File: config.mk
export PLATFORM = asap7
export DESIGN_NAME = home_inventory_sample_framer
export DESIGN_NICKNAME = d
export VERILOG_FILES = /design/src/rtl/home_inventory_pkg.sv /design/src/rtl/home_inventory_ts_gen.sv /design/src/rtl/home_inventory_sample_framer.sv
export SDC_FILE = /design/constraint.sdc
export NUM_CORES = 1
export LEC_CHECK = 0
export BUFFER_PORTS_ARGS = -buffer_cell BUFx2_ASAP7_75t_R
export CAP_MARGIN = 40
export CORE_MARGIN = 0.75
export CORE_UTILIZATION = 49
export CORNER = TC
export DETAILED_ROUTE_END_ITERATION = 6
export GPL_ROUTABILITY_DRIVEN = 0
export GPL_TIMING_DRIVEN = 0
export PLACE_DENSITY = 0.82
export REMOVE_ABC_BUFFERS = 1
export SLEW_MARGIN = 15
export SYNTH_ARGS = -nofsm -noshare
export SYNTH_HDL_FRONTEND = slang
export SYNTH_SLANG_ARGS = --single-unit
File: constraint.sdc
# times in ps, capacitances in fF
create_clock -name clk -period 430 [get_ports clk]
set_input_delay 86 -clock clk [delete_from_list [all_inputs] [get_ports clk]]
set_output_delay 86 -clock clk [all_outputs]
set_load 1 [all_outputs]
File: src/rtl/home_inventory_pkg.sv
// -----------------------------------------------------------------------------
// home_inventory_pkg
// Shared constants, types and helpers for the home-inventory sample framer.
//   NUM_CH  : number of ADC channels that make up one frame
//   TS_W    : timestamp width
//   DATA_W  : sample width
//   CNT_W   : diagnostic counter width
//   ST_*    : framer state encoding (also visible on the framer's dbg_state)
// -----------------------------------------------------------------------------
package home_inventory_pkg;

  localparam int NUM_CH = 8;
  localparam int CH_W   = 3;
  localparam int TS_W   = 32;
  localparam int DATA_W = 32;
  localparam int CNT_W  = 16;

  localparam logic [1:0] ST_IDLE    = 2'd0;
  localparam logic [1:0] ST_COLLECT = 2'd1;
  localparam logic [1:0] ST_EMIT    = 2'd2;

  typedef logic [DATA_W-1:0] sample_t;
  typedef logic [NUM_CH-1:0] ch_vec_t;

  // Increment that sticks at all-ones instead of wrapping.
  function automatic logic [CNT_W-1:0] sat_inc(input logic [CNT_W-1:0] v);
    if (v == {CNT_W{1'b1}}) begin
      return v;
    end
    return v + {{(CNT_W-1){1'b0}}, 1'b1};
  endfunction

endpackage

File: src/rtl/home_inventory_ts_gen.sv
// -----------------------------------------------------------------------------
// home_inventory_ts_gen
// Free-running timestamp: a prescaler divides clk by TS_DIV and the 32-bit
// counter advances once per prescaler wrap, rolling over from FFFF_FFFF to 0.
//   TS_DIV     : clk cycles per timestamp tick (1..65535)
//   TS_PRELOAD : value the counter restarts from after reset (normally 0;
//                a non-zero value lets bring-up reach the rollover quickly)
// Ports:
//   clk : system clock
//   rst : synchronous, active-high reset (prescaler and counter restart)
//   ts  : current timestamp
// -----------------------------------------------------------------------------
module home_inventory_ts_gen
  import home_inventory_pkg::*;
#(
  parameter int unsigned     TS_DIV     = 1,
  parameter logic [TS_W-1:0] TS_PRELOAD = '0
) (
  input  logic            clk,
  input  logic            rst,
  output logic [TS_W-1:0] ts
);

  localparam int PW = (TS_DIV > 1) ? $clog2(TS_DIV) : 1;
  localparam logic [PW-1:0] PRE_LAST = PW'(TS_DIV - 1);

  logic [PW-1:0]   pre_q, pre_d;
  logic [TS_W-1:0] ts_q, ts_d;
  logic            tick;

  always_comb begin
    // With TS_DIV=1 the prescaler sits at 0 and ticks every cycle.
    tick  = (pre_q == PRE_LAST);
    pre_d = tick ? '0 : pre_q + PW'(1);
    ts_d  = tick ? ts_q + TS_W'(1) : ts_q;
  end

  always_ff @(posedge clk) begin
    if (rst) begin
      pre_q <= '0;
      ts_q  <= TS_PRELOAD;
    end else begin
      pre_q <= pre_d;
      ts_q  <= ts_d;
    end
  end

  assign ts = ts_q;

endmodule

File: src/rtl/home_inventory_sample_framer.sv
// -----------------------------------------------------------------------------
// home_inventory_sample_framer
// Gathers per-channel ADC capture words into one timestamped frame and strobes
// the frame to the event detector.
//
// Handshake: a word transfers on any clk edge where in_valid && in_ready.
// in_ready depends only on state (low only during the one-cycle EMIT), never
// on in_valid; the upstream may hold or change in_valid freely.
//
// Frame flow: the first kept word in IDLE latches the timestamp and starts the
// timeout counter. A frame completes when every channel in the current ch_mask
// has been received (re-checked every cycle, so shrinking the mask can finish
// a frame) or closes as partial when the timeout expires. The output registers
// are loaded on the closing edge, so sample_valid rises the cycle after the
// last word and coincides with the EMIT state.
//
// Parameters:
//   TS_DIV        : clk cycles per timestamp tick (1..65535)
//   FRAME_TIMEOUT : cycles from the first word to a forced close (>= 2)
//   TS_PRELOAD    : timestamp restart value after reset (normally 0)
// Ports:
//   clk, rst            : clock, synchronous active-high reset
//   in_valid/in_ready   : capture word handshake
//   in_ch, in_data      : channel index and sample value of the word
//   ch_mask             : channels that must be present for a full frame
//   sample_valid        : one-cycle frame strobe
//   ts_now              : timestamp of the first word of the strobed frame
//   sample_ch0..7       : framed samples (absent channels keep old values)
//   frame_partial       : strobed frame was closed by timeout
//   dup_count           : saturating count of overwritten staged words
//   timeout_count       : saturating count of timeout-closed frames
//   dbg_state           : current framer state (ST_* encoding)
// -----------------------------------------------------------------------------
module home_inventory_sample_framer
  import home_inventory_pkg::*;
#(
  parameter int unsigned     TS_DIV        = 1,
  parameter int unsigned     FRAME_TIMEOUT = 4096,
  parameter logic [TS_W-1:0] TS_PRELOAD    = '0
) (
  input  logic              clk,
  input  logic              rst,
  input  logic              in_valid,
  output logic              in_ready,
  input  logic [CH_W-1:0]   in_ch,
  input  logic [DATA_W-1:0] in_data,
  input  logic [NUM_CH-1:0] ch_mask,
  output logic              sample_valid,
  output logic [TS_W-1:0]   ts_now,
  output logic [DATA_W-1:0] sample_ch0,
  output logic [DATA_W-1:0] sample_ch1,
  output logic [DATA_W-1:0] sample_ch2,
  output logic [DATA_W-1:0] sample_ch3,
  output logic [DATA_W-1:0] sample_ch4,
  output logic [DATA_W-1:0] sample_ch5,
  output logic [DATA_W-1:0] sample_ch6,
  output logic [DATA_W-1:0] sample_ch7,
  output logic              frame_partial,
  output logic [CNT_W-1:0]  dup_count,
  output logic [CNT_W-1:0]  timeout_count,
  output logic [1:0]        dbg_state
);

  localparam int TW = (FRAME_TIMEOUT > 2) ? $clog2(FRAME_TIMEOUT) : 1;
  localparam logic [TW-1:0] TCNT_LAST = TW'(FRAME_TIMEOUT - 1);

  logic [TS_W-1:0] ts;

  home_inventory_ts_gen #(
    .TS_DIV     (TS_DIV),
    .TS_PRELOAD (TS_PRELOAD)
  ) u_ts_gen (
    .clk (clk),
    .rst (rst),
    .ts  (ts)
  );

  logic [1:0]      state_q, state_d;
  ch_vec_t         got_q, got_d;
  logic [TW-1:0]   tcnt_q, tcnt_d;
  logic [TS_W-1:0] frame_ts_q, frame_ts_d;
  sample_t         stage_q [NUM_CH];
  sample_t         stage_d [NUM_CH];
  sample_t         sample_q [NUM_CH];
  sample_t         sample_d [NUM_CH];
  logic [TS_W-1:0] ts_now_q, ts_now_d;
  logic            valid_q, valid_d;
  logic            partial_q, partial_d;
  logic [CNT_W-1:0] dup_q, dup_d;
  logic [CNT_W-1:0] tout_q, tout_d;

  logic    accept;
  logic    keep;
  ch_vec_t new_bit;
  ch_vec_t got_all;
  logic    complete;
  logic    close;
  logic    close_partial;

  assign in_ready = (state_q != ST_EMIT);

  always_comb begin
    state_d    = state_q;
    got_d      = got_q;
    tcnt_d     = tcnt_q;
    frame_ts_d = frame_ts_q;
    stage_d    = stage_q;
    sample_d   = sample_q;
    ts_now_d   = ts_now_q;
    valid_d    = 1'b0;
    partial_d  = partial_q;
    dup_d      = dup_q;
    tout_d     = tout_q;
    close         = 1'b0;
    close_partial = 1'b0;

    accept  = in_valid && in_ready;
    // Words for channels outside the mask are consumed but ignored.
    keep    = accept && ch_mask[in_ch];
    new_bit = keep ? (ch_vec_t'(1) << in_ch) : '0;
    got_all = got_q | new_bit;
    // An empty mask must never complete, otherwise every cycle would strobe.
    complete = (ch_mask != '0) && ((got_all & ch_mask) == ch_mask);

    if (keep) begin
      stage_d[in_ch] = in_data;
    end

    case (state_q)
      ST_IDLE: begin
        if (keep) begin
          frame_ts_d = ts;
          got_d      = new_bit;
          // The cycle the first word arrives counts as cycle 0.
          tcnt_d     = TW'(1);
          if (complete) begin
            close = 1'b1;
          end else begin
            state_d = ST_COLLECT;
          end
        end
      end
      ST_COLLECT: begin
        if (keep && got_q[in_ch]) begin
          dup_d = sat_inc(dup_q);
        end
        got_d = got_all;
        // Completion wins over a timeout landing on the same cycle.
        if (complete) begin
          close = 1'b1;
        end else if (tcnt_q == TCNT_LAST) begin
          close         = 1'b1;
          close_partial = 1'b1;
          tout_d        = sat_inc(tout_q);
        end else begin
          tcnt_d = tcnt_q + TW'(1);
        end
      end
      ST_EMIT: begin
        got_d   = '0;
        tcnt_d  = '0;
        state_d = ST_IDLE;
      end
      default: begin
        got_d   = '0;
        tcnt_d  = '0;
        state_d = ST_IDLE;
      end
    endcase

    // Closing edge: publish the frame so the strobe lines up with EMIT.
    if (close) begin
      state_d   = ST_EMIT;
      got_d     = got_all;
      valid_d   = 1'b1;
      partial_d = close_partial;
      ts_now_d  = frame_ts_d;
      for (int k = 0; k < NUM_CH; k++) begin
        if (got_all[k]) begin
          sample_d[k] = stage_d[k];
        end
      end
    end
  end

  always_ff @(posedge clk) begin
    if (rst) begin
      state_q    <= ST_IDLE;
      got_q      <= '0;
      tcnt_q     <= '0;
      frame_ts_q <= '0;
      ts_now_q   <= '0;
      valid_q    <= 1'b0;
      partial_q  <= 1'b0;
      dup_q      <= '0;
      tout_q     <= '0;
      for (int k = 0; k < NUM_CH; k++) begin
        stage_q[k]  <= '0;
        sample_q[k] <= '0;
      end
    end else begin
      state_q    <= state_d;
      got_q      <= got_d;
      tcnt_q     <= tcnt_d;
      frame_ts_q <= frame_ts_d;
      ts_now_q   <= ts_now_d;
      valid_q    <= valid_d;
      partial_q  <= partial_d;
      dup_q      <= dup_d;
      tout_q     <= tout_d;
      for (int k = 0; k < NUM_CH; k++) begin
        stage_q[k]  <= stage_d[k];
        sample_q[k] <= sample_d[k];
      end
    end
  end

  assign sample_valid  = valid_q;
  assign ts_now        = ts_now_q;
  assign frame_partial = partial_q;
  assign dup_count     = dup_q;
  assign timeout_count = tout_q;
  assign dbg_state     = state_q;
  assign sample_ch0    = sample_q[0];
  assign sample_ch1    = sample_q[1];
  assign sample_ch2    = sample_q[2];
  assign sample_ch3    = sample_q[3];
  assign sample_ch4    = sample_q[4];
  assign sample_ch5    = sample_q[5];
  assign sample_ch6    = sample_q[6];
  assign sample_ch7    = sample_q[7];

endmodule
==> results of run 1 <==
[Yosys cell counts (all sizes together)]
| library cell | instances | area (µm²) |
|---|---|---|
| DFFHQN | 665 | 194 |
| BUF | 469 | 36.4 |
| INV | 356 | 15.6 |
| NAND2 | 326 | 28.5 |
| AO21 | 311 | 27.3 |
| OA211 | 307 | 35.8 |
| AND2 | 255 | 22.3 |
| NOR2 | 232 | 20.3 |
| NOR3 | 65 | 10.4 |
| OR3 | 54 | 4.72 |
| AND3 | 38 | 3.32 |
| OR2 | 28 | 2.45 |
| OAI21 | 24 | 2.80 |
| OR4 | 24 | 2.45 |
| XOR2 | 12 | 1.92 |
| AO32 | 9 | 1.05 |
| OAI22 | 8 | 1.17 |
| OR5 | 8 | 0.933 |
| AOI21 | 6 | 0.700 |
| AOI221 | 6 | 1.22 |
| OA21 | 5 | 0.510 |
| XNOR2 | 5 | 0.802 |
| AO221 | 4 | 0.583 |
| AOI211 | 4 | 0.700 |
| AND5 | 3 | 0.350 |
| AND4 | 1 | 0.102 |
| NAND3 | 1 | 0.160 |
| TIELO | 1 | 0.0437 |
[area by class of cell]
type                       count  share of cell area
tie                            1           0.0000917
inverter                     356              0.0336
timing repair buffer         600               0.136
multi-input combinational   1748               0.374
clock buffer                  56              0.0303
tap                          268              0.0164
clock inverter                 7             0.00263
sequential                   665               0.407
timing repair inverter         1            0.000245
[worst max-delay path, cell delays in order, from the launching register on]
cell and delay (ps):
DFFHQNx2_ASAP7_75t_R 65, BUFx6f_ASAP7_75t_R 24, INVx5_ASAP7_75t_R 8, OAI21x1_ASAP7_75t_R 19
OR5x2_ASAP7_75t_R 63, AO221x1_ASAP7_75t_R 38, OR3x2_ASAP7_75t_R 41, BUFx3_ASAP7_75t_R 22
AOI221x1_ASAP7_75t_R 28, BUFx3_ASAP7_75t_R 33, BUFx12f_ASAP7_75t_R 21, BUFx12f_ASAP7_75t_R 26
NOR3x1_ASAP7_75t_R 15, AO21x1_ASAP7_75t_R 26
[what timing repair did]
action	in CTS	in global routing
setup endpoints to repair	330	292
setup buffers	78	56
gates cloned	18	15
resized for setup	148	123
pin swaps	75	111
[cell families (layout without fill, tap and decap cells)]
group | Yosys count | in the layout | synth area share
and+or+nand+nor | 1035 | 1041 | 0.231
xor gates and xnor gates | 17 | 17 | 0.00655
DFF | 665 | 665 | 0.466
AOI/OAI and AO/OA | 684 | 690 | 0.172
buffers and inverters | 825 | 1020 | 0.125
other | 1 | 1 | 0.000105
[path summary, 6_finish.rpt]
kind,start,to,slack (ps),cells past startpoint
max,dbg_state[0],sample_ch7[2],-31,13
min,in_data[16],stage_q[16],31,2
max reg2reg,dbg_state[0],sample_ch7[2],-31,13
min reg2reg,got_q[2],got_q[2],61,1
[metal layers]
metal,GRT usage,routed length (µm),vias to the layer above
M1,-,-,10529
M2,0.280,3620,15277
M3,0.240,4820,2183
M4,0.0281,1130,313
M5,0.0248,315,2
M6,0,0,0
M7,0,0,-
[metrics by stage]
step / setup TNS [ps] / power [µW]
final: -3544 / 3490
after floorplan: -279068 / 2090
after detailed placement: -51212 / 2170
after global routing: -5448 / 3540
after CTS: -525 / 3480
after global placement: -1904210 / 2160
[power by group through the flow]
stage / Combinational [µW] / Sequential (µW) / Clock, µW
after floorplan: 134 / 1950 / 0
after global placement: 200 / 1960 / 0
after detailed placement: 212 / 1960 / 0
after CTS: 223 / 1890 / 1360
after global routing: 245 / 1880 / 1410
final: 236 / 1890 / 1360
==> results.txt, run 1 <==
* Commonest non-fill, non-tap cells in the layout: DFFHQNx1_ASAP7_75t_R (663), BUFx2_ASAP7_75t_R (376), INVx1_ASAP7_75t_R (353), NAND2x1_ASAP7_75t_R (317), OA211x2_ASAP7_75t_R (308)
- Vias per cell: 7.65
* Number of endpoints failing setup at the final stage: 240
- Clock slew seen by the registers of the worst setup and hold paths: 22 ps
- The multi-input combinational cells in the finished layout cover a total of 179 µm².
- Clock network fraction of total power: 0.391
- Number of inserted diodes: 0
- After detailed placement, the design holds a cell count of 3489.
* Congestion Overflow GR: 0
- Area growth from synthesis to final layout: 14.5%
* # clock sinks: 665
- CP required: 514 ps
* Via total after detailed routing: 28304
- Wire length of the first global-routing pass: 14000 µm
- Synth warnings: 1
- Maximum number of pins on one net before global-route repair: 73
- After synthesis the netlist holds a flip-flop and latch count of 665.
- For this run, the register share of the synthesized area comes to 0.466.
* Die footprint: 940 µm²
- TritonCTS built the clock tree.
- The clock passes through at most 3 buffers.
* Total GRT Usage: 0.118
- The worst hold path belongs to the class primary input to register.
* Detailed Route WL: 9880 µm
- Initial Utilization: 0.495
- Die Wd: 30.7 µm
* Clock Skews: 14.6 ps
- Cell area after technology mapping: 417 µm²
- Of the total power, the share spent switching nets is 0.229.
- Util after Layout: 0.567
* Worst Setup Path Type: register to register
- Counting every instance in the synthesized netlist gives 3227.
* Residual antenna-violating net count after detailed routing: 0
- The number of different library cells used by synthesis comes to 35.
- Fill count: 3564
* Number of nets in the final layout: 3455
* Pre-antenna DRT Iters: 4
* Via count of the first global-routing pass: 24806
* Violations in the final reports: setup timing
- The worst setup path is captured at a register.
- With fillers left out, the area of the finished cells amounts to 477 µm².
- Most frequent standard cell in the layout excluding fill and tap cells: DFFHQNx1_ASAP7_75t_R
* Arr. time, crit path: 545 ps
- Number of top-level pins: 371
* Proportion of power drawn by flip-flops and latches: 0.541
- The number of hold buffers added after CTS was 0.
- The run finished, with violations left.
- Number of failing hold endpoints at the final stage: 0
- The routed design could run at a clock period as short as 461 ps.
* Slew margin rel.: 0.460
* Number of buffers created by CTS: 36
* RSZ-0062 raised after global routing: yes
- At the later pin of the worst-skew pair, clock insertion delay measures 99 ps.
- The floorplan step defined a core boundary enclosing 841 µm².
- Once placement finished, the instance area stood at 433 µm².
- Root buffer cell: BUFx8_ASAP7_75t_R
* PD cells: 7310 mW/mm²
- Of the available clock period, the critical path in the final layout requires 1.07.
- Rows: 107
* Detail-routed net length per standard cell: 2.67 µm
- Proportion of layout cells with a drive suffix above 1: 0.387
* Internal portion of total power: 2690 µW
* Final-report max-slew violation count: 0
- Fmax achieved: 2170 MHz
- Combinational power share: 0.068
* Number of cells in the finished layout apart from fillers: 3702
- Violation count after the first detailed-routing iteration: 731
- Number of violations of the max-capacitance limit: 0
- Measured along the y axis, the die boundary spans 30.7 µm.
- Mean Syn Cell Area: 0.129 µm²
- The H-tree was split into 2 levels.
* Worst hold margin: 30.7 ps
- The analysis attributes to cell leakage a power of 0.532 µW.
* Flip-flop count of the largest register, all copies and words added: 256
- Input and output buffers added on the ports amount to 370.
- For this design the total switching power over the nets is 797 µW.
- Maximum fanout along the worst path: 12
* Max rail drop VDD: 3780 µV
* Minimum setup slack in the final design: -30.9 ps
- Half-perimeter wire length after detailed placement: 6100 µm
- After detailed routing, the number of remaining DRC violations is 0.
- For the pin with the worst max-slew slack, the measured transition is 173 ps.
* Register with the highest flop count: stage_q
- Area used by sequential logic in the layout: 194 µm²
- OpenSTA, run right after detailed placement, puts the worst setup slack at -252 ps.
- Startpoint class of the critical path: register
No activity file was read; power rests on OpenSTA's default activity.
==> inputs of run 2 (changes only) <==
- SETUP_SLACK_MARGIN: not set -> 5.0
==> run 2 against run 1 <==
  * The flow still finishes with violations (setup timing)
  * Non-clock buffer count down 7
  * Global-route usage fell by 0.069 points
  * Setup slack better by 5.0 ps
  * Total power about the same
  * Die area is the same
  * Sequential power barely moved
==> results.txt, run 2 (synthesis results as in run 1) <==
- # clock sinks: 665
- The highest layer touched by signal routing is M6.
- Measured on the finished design, the core utilization comes to 0.566.
* Number of top-level pins: 371
* Flip-flop count of the largest register, all copies and words added: 256
* Fmax achieved: 2190 MHz
- In the final design database the tool counted 3445 nets.
- The first global-routing pass estimated 14000 µm of wire.
- Violations in the final reports: setup timing
* Arr. time, crit path: 540 ps
* Vias per cell: 7.63
- The cell that appears most often on the critical path is BUFx12f_ASAP7_75t_R.
* Maximum number of pins on one net before global-route repair: 73
* Number of endpoints failing setup at the final stage: 155
* Number of failing hold endpoints at the final stage: 0
* Die height: 30.7 µm
- Critical path's slowest cell: DFFHQNx2_ASAP7_75t_R
- Compared with the post-synthesis result, the final layout area differs by 14.3%.
- After layout, the worst setup slack is -25.9 ps.
* Buffers added on ports: 370
- The run finished, with violations left.
* Clock slew seen by the registers of the worst setup and hold paths: 23 ps
* Core Footprint: 841 µm²
- Hold is met by 31.1 ps.
- Power spread over the standard cell area amounts to 7330 mW/mm².
- Grouping stages by cell kind, the critical path spends the most delay in buffers and inverters.
* Final clock period utilization by the worst path: 1.06
- The floorplan has 107 rows.
- The total overflow left after global routing is 0.
* Placed Cells incl. Taps: 3489
- Dividing the detail-routed wire length by the instance count gives 2.65 µm.
* Final-report max-slew violation count: 0
* Via total after detailed routing: 28178
- TritonCTS built the clock tree.
- Worst skew pair latency: 99 ps
* DRT M2 WL: 3520 µm
- stage_q holds more flip-flops than any other register.
* Die Wd: 30.7 µm
* Reg-to-reg slack, setup: -26 ps
* Die footprint: 940 µm²
- Summed over all cells, the static leakage comes to 0.531 µW.
- H-tree levels: 2
- Summed over all failing endpoints, the final setup total negative slack is -1684 ps.
- Number of cells in the finished layout apart from fillers: 3692
- Residual antenna-violating net count after detailed routing: 0
- At the pin with the least slew margin, the transition time is 166 ps.
* Commonest non-fill, non-tap cells in the layout: DFFHQNx1_ASAP7_75t_R (663), BUFx2_ASAP7_75t_R (375), INVx1_ASAP7_75t_R (353), NAND2x1_ASAP7_75t_R (322), OA211x2_ASAP7_75t_R (308)
- Maximum fanout along the worst path: 8
- Half-perimeter wire length after detailed placement: 6100 µm
* Clock Skews: 14.5 ps
- The repair_antennas step left the layout with diodes totalling 0.
- DRC: 0
* Worst Setup End Kind: register
* Slew margin rel.: 0.482
* Cell breakdown of the critical path: BUFx6f -> INVx5 -> OAI21x1 -> OR5x2 -> AO221x1 -> OR3x2 -> BUFx3 -> AOI221x1 -> BUFx6f -> BUFx12f -> BUFx12f -> BUFx12f -> NOR3x1 -> AO21x1
- Max rail drop VDD: 3810 µV
- Number of buffer and inverter stages on the critical path: 7
- Initial Utilization: 0.495
* Root buffer cell: BUFx8_ASAP7_75t_R
- The routed design has 9790 µm of wire.
- Before CTS, the worst setup slack after placement is -252 ps.
* Maximum clock path buffer count: 3
- The pre-antenna-repair detailed-routing pass consisted of 4 iterations.
* Length of routed M4 wiring: 1180 µm
* RSZ-0062 raised after global routing: yes
- Hold WC Path Type: primary input to register
- Fill cells in the final layout number 3592.
* Violation count after the first detailed-routing iteration: 699
- For this run, the total global-route usage over all layers was measured as 0.117.
* Worst Setup Path Type: register to register
- Amount of wire on M3 after detailed routing: 4770 µm
- Proportion of layout cells with a drive suffix above 1: 0.383
- The number of clock buffers added by TritonCTS is 36.
- Critical path's largest stage delay: 65 ps
- Via count of the first global-routing pass: 24870
* Most frequent standard cell in the layout excluding fill and tap cells: DFFHQNx1_ASAP7_75t_R
* Tmin final: 456 ps
- STA classifies the critical path startpoint as a register.
- CP required: 514 ps
- Number of violations of the max-capacitance limit: 0
run 2: cell count changes in the layout (fill, tap and decap cells not counted), sizes merged:
cell,previous run,this run
BUF,656,649
OR2,34,32
AO21,316,315
run 2: stage by stage:
step / total power (µW) / instance area [µm²]
6_report: 3490 / 476
5_1_grt: 3550 / 476
4_1_cts: 3480 / 464
3_5_place_dp: 2170 / 433
3_3_place_gp: 2160 / 415
2_1_floorplan: 2090 / 380
run 2: worst reg2reg max path, stage delays in order (launching register included):
cell and delay (ps):
DFFHQNx2_ASAP7_75t_R 65, BUFx6f_ASAP7_75t_R 24, INVx5_ASAP7_75t_R 8, OAI21x1_ASAP7_75t_R 16
OR5x2_ASAP7_75t_R 60, AO221x1_ASAP7_75t_R 37, OR3x2_ASAP7_75t_R 43, BUFx3_ASAP7_75t_R 22
AOI221x1_ASAP7_75t_R 26, BUFx6f_ASAP7_75t_R 28, BUFx12f_ASAP7_75t_R 23, BUFx12f_ASAP7_75t_R 24
BUFx12f_ASAP7_75t_R 19, NOR3x1_ASAP7_75t_R 17, AO21x1_ASAP7_75t_R 28
run 2: layout make-up:
| cell class | count | area [µm²] | area share |
|---|---|---|---|
| tie cells | 1 | 0.0437 | 0.0000919 |
| repair buffers | 593 | 63.7 | 0.134 |
| well taps | 268 | 7.81 | 0.0164 |
| flip-flops and latches | 665 | 194 | 0.407 |
| inverters | 356 | 16.0 | 0.0337 |
| multi-input cells | 1745 | 179 | 0.376 |
| repair inverters | 1 | 0.117 | 0.000245 |
| clock buffers | 56 | 14.5 | 0.0304 |
| clock inverters | 7 | 1.25 | 0.00263 |
run 2: report_power, final:
group | switching [µW] | leakage, µW | internal (µW)
Clock | 650 | 0.0235 | 715
Sequential | 12.5 | 0.146 | 1870
Combinational | 135 | 0.361 | 101
Total | 797 | 0.531 | 2690
run 2: metal layers:
| layer | GRT usage | vias up |
|---|---|---|
| M1 | - | 10509 |
| M6 | 0 | 0 |
| M5 | 0.0232 | 2 |
| M3 | 0.240 | 2144 |
| M7 | 0 | - |
| M2 | 0.279 | 15206 |
| M4 | 0.0277 | 317 |
run 2: what timing repair did:
item	CTS	global route
resized for setup	146	121
pin swaps	48	77
endpoints found under the setup margin	331	265
hold buffers	0	0
gates cloned	14	14
setup buffers	88	45
run 2: final timing paths:
path	startpoint	to	cells after the start
worst min register to register	got_q[2]	got_q[2]	1
worst max-delay path	dbg_state[0]	sample_ch7[3]	14
worst min-delay path	in_data[31]	stage_q[63]	2
worst max register to register	dbg_state[0]	sample_ch7[3]	14
==> inputs of run 3 (changes only) <==
- BUFFER_PORTS_ARGS: -buffer_cell BUFx2_ASAP7_75t_R -> -buffer_cell BUFx4_ASAP7_75t_R
- CORE_UTILIZATION: 49 -> 41
- CTS_BUF_LIST: not set -> BUFx4_ASAP7_75t_R BUFx8_ASAP7_75t_R BUFx16f_ASAP7_75t_R
- PLACE_DENSITY: 0.82 -> 0.72
==> run 3 against run 2 <==
  * The run still ends with setup timing unresolved
  * Maximum frequency hardly changed
  * Non-clock buffer count up 9
  * Sequential share of layout area shrank 1.0 points
  * Worst hold slack worse by 2.3 ps
  * Clock power fell by 5%
  * Combinational power increased by 2%
  * Die area is 19% higher
  * Critical path depth is the same
  * Sequential power barely moved
  * Clock skew decreased by 2.6 ps
  * Via count shrank 2.1%
  * Critical endpoint is now sample_ch5[30]
  * Largest cell class unchanged
==> results.txt, run 3 (synthesis results as in run 1) <==
- Via total after detailed routing: 27597
- Vias per cell: 7.40
* Die Wd: 33.4 µm
- Tmin final: 456 ps
- Core Footprint: 0.00101 mm²
* Commonest non-fill, non-tap cells in the layout: DFFHQNx1_ASAP7_75t_R (663), BUFx4_ASAP7_75t_R (375), INVx1_ASAP7_75t_R (353), NAND2x1_ASAP7_75t_R (323), OA211x2_ASAP7_75t_R (308)
- Fmax achieved: 2190 MHz
- Amount of wire on M3 after detailed routing: 4820 µm
- 0 antenna diodes ended up in the layout.
- Buffers inserted during clock tree synthesis total 37.
* Maximum clock path buffer count: 3
- Length of routed M4 wiring: 979 µm
- The library cell used most frequently in the layout, excluding fill and tap cells, is DFFHQNx1_ASAP7_75t_R.
- The critical path is of the register to register type.
- H-tree levels: 2
- The total overflow left after global routing is 0.
- After clock tree synthesis, the clock-pin slew on the worst setup and hold paths is 27 ps.
* Slew at the pin with the worst max-slew slack: 292 ps
* Worst skew pair latency: 98 ps
- Arr. time, crit path: 542 ps
* Worst Setup End Kind: register
* # clock sinks: 665
* Wire length of the first global-routing pass: 14000 µm
- Measured along the y axis, the die boundary spans 33.4 µm.
* Hold WC Path Type: primary input to register
- Number of violations of the max-capacitance limit: 0
- The via count of the first global-routing pass was 24330.
- Half-perimeter wire length after detailed placement: 6210 µm
* Clock Skews: 11.8 ps
* Final clock period utilization by the worst path: 1.06
- The worst setup path is launched from a register.
- Final-report max-slew violation count: 0
* Number of nets in the final layout: 3454
- Maximum number of pins on one net before global-route repair: 77
* Proportion of layout cells with a drive suffix above 1: 0.388
- In this run the tightest slew margin relative to its limit is 0.0862.
- Detailed Route WL: 10000 µm
- In this run the static leakage power is 0.564 µW.
- RSZ-0062 raised after global routing: yes
- Once placement finished, the instance area stood at 444 µm².
- Setup violations remaining at the end of the flow were counted as 172.
* CP required: 516 ps
- 371 I/O pins were placed.
* Total GRT Usage: 0.100
* PD cells: 7030 mW/mm²
- Root buffer cell: BUFx8_ASAP7_75t_R
* Multi-input logic area: 179 µm²
* Violation count after the first detailed-routing iteration: 597
- Die footprint: 0.00111 mm²
- Minimum setup slack in the final design: -25.9 ps
- Result of the run: complete, but fails checks
- In the routed design, unresolved DRC markers number 0.
* Final instance area: 488 µm²
- In this run the worst path has a maximum fanout of 8.
* Detail-routed net length per standard cell: 2.69 µm
- Violations in the final reports: setup timing
- Pre-antenna DRT Iters: 4
- Rows: 117
- Buffers added on ports: 370
* Flip-flop count of the largest register, all copies and words added: 256
* Number of failing hold endpoints at the final stage: 0
- The filler cells instantiated in the layout total 4561.
- The detail route stage leaves a number of antenna-violating nets equal to 0.
- TritonCTS clock tree: built
- Initial Utilization: 0.414
- DRT M2 WL: 4010 µm
* Max rail drop VDD: 4950 µV
- Register with the highest flop count: stage_q
- Area used by sequential logic in the layout: 194 µm²
- Setup Slack @ Placement: -289 ps
* Area growth from synthesis to final layout: 17.2%
## run 3: cell count changes in the layout (fill, tap and decap cells not counted), moves of 10 or more
cell | before | now
INVx2_ASAP7_75t_R | 1 | 12
BUFx4_ASAP7_75t_R | 3 | 375
AND2x2_ASAP7_75t_R | 166 | 194
BUFx2_ASAP7_75t_R | 375 | 1
AND2x4_ASAP7_75t_R | 89 | 61
BUFx16f_ASAP7_75t_R | 42 | 52
NOR3x2_ASAP7_75t_R | 9 | 22
NOR3x1_ASAP7_75t_R | 56 | 43
## run 3: cell type report
type	count	share of cell area
tie cells	1	0.0000896
repair buffers	602	0.156
multi-input cells	1745	0.366
clock buffers	49	0.0268
well taps	293	0.0175
clock inverters	17	0.00352
inverters	356	0.0324
flip-flops and latches	665	0.397
## run 3: timing repair
action / 4_1_cts / 5_1_grt
resized for setup: 142 / 96
pin swaps: 89 / 86
setup buffers: 83 / 42
cloned: 12 / 21
hold buffers: 0 / 0
endpoints found under the setup margin: 326 / 503
## run 3: routing by layer
metal / up-vias / track usage / share of wire
M7: - / 0 / 0
M2: 15135 / 0.244 / 0.40
M4: 275 / 0.0235 / 0.097
M5: 2 / 0.0166 / 0.023
M3: 1670 / 0.203 / 0.48
M1: 10515 / - / -
M6: 0 / 0 / 0.00030
## run 3: critical path, stage by stage, from the launching register on
cell and delay, ps:
DFFHQNx2_ASAP7_75t_R 79, INVx4_ASAP7_75t_R 14, OAI21x1_ASAP7_75t_R 18, OR5x1_ASAP7_75t_R 55, AO221x1_ASAP7_75t_R 36, OR3x2_ASAP7_75t_R 40
AOI221x1_ASAP7_75t_R 26, BUFx6f_ASAP7_75t_R 28, BUFx12f_ASAP7_75t_R 21, BUFx12f_ASAP7_75t_R 17, BUFx12f_ASAP7_75t_R 16, BUFx12f_ASAP7_75t_R 16
BUFx12f_ASAP7_75t_R 20, NOR3x2_ASAP7_75t_R 14, AO21x1_ASAP7_75t_R 24
## run 3: power breakdown
part	switching (µW)	internal (µW)	leakage (µW)	total [µW]
clock network	650	653	0.0217	1300
logic	135	106	0.397	241
registers	13.0	1880	0.146	1890
total	798	2640	0.564	3430
## run 3: path summary, 6_finish.rpt
path | to | from | slack (ps) | depth (start not counted)
setup / recovery | sample_ch5[30] | dbg_state[0] | -26 | 14
hold / removal | stage_q[214] | in_data[22] | 29 | 2
setup reg to reg | sample_ch5[30] | dbg_state[0] | -26 | 14
hold reg to reg | timeout_count[15] | timeout_count[15] | 59 | 1
## run 3: metrics by stage
stage / setup TNS, ps / total power, µW / hold WS, ps / utilization / instances
CTS: -1853 / 3430 / 21.9 / 0.473 / 3671
global placement: -1296370 / 2160 / 58.6 / 0.424 / 3421
detailed placement: -56047 / 2170 / 59.2 / 0.441 / 3517
finish: -1690 / 3430 / 28.8 / 0.485 / 3728
floorplan: -279068 / 2090 / 56.1 / - / 2758
global route: -3902 / 3500 / 23.2 / 0.485 / 3728
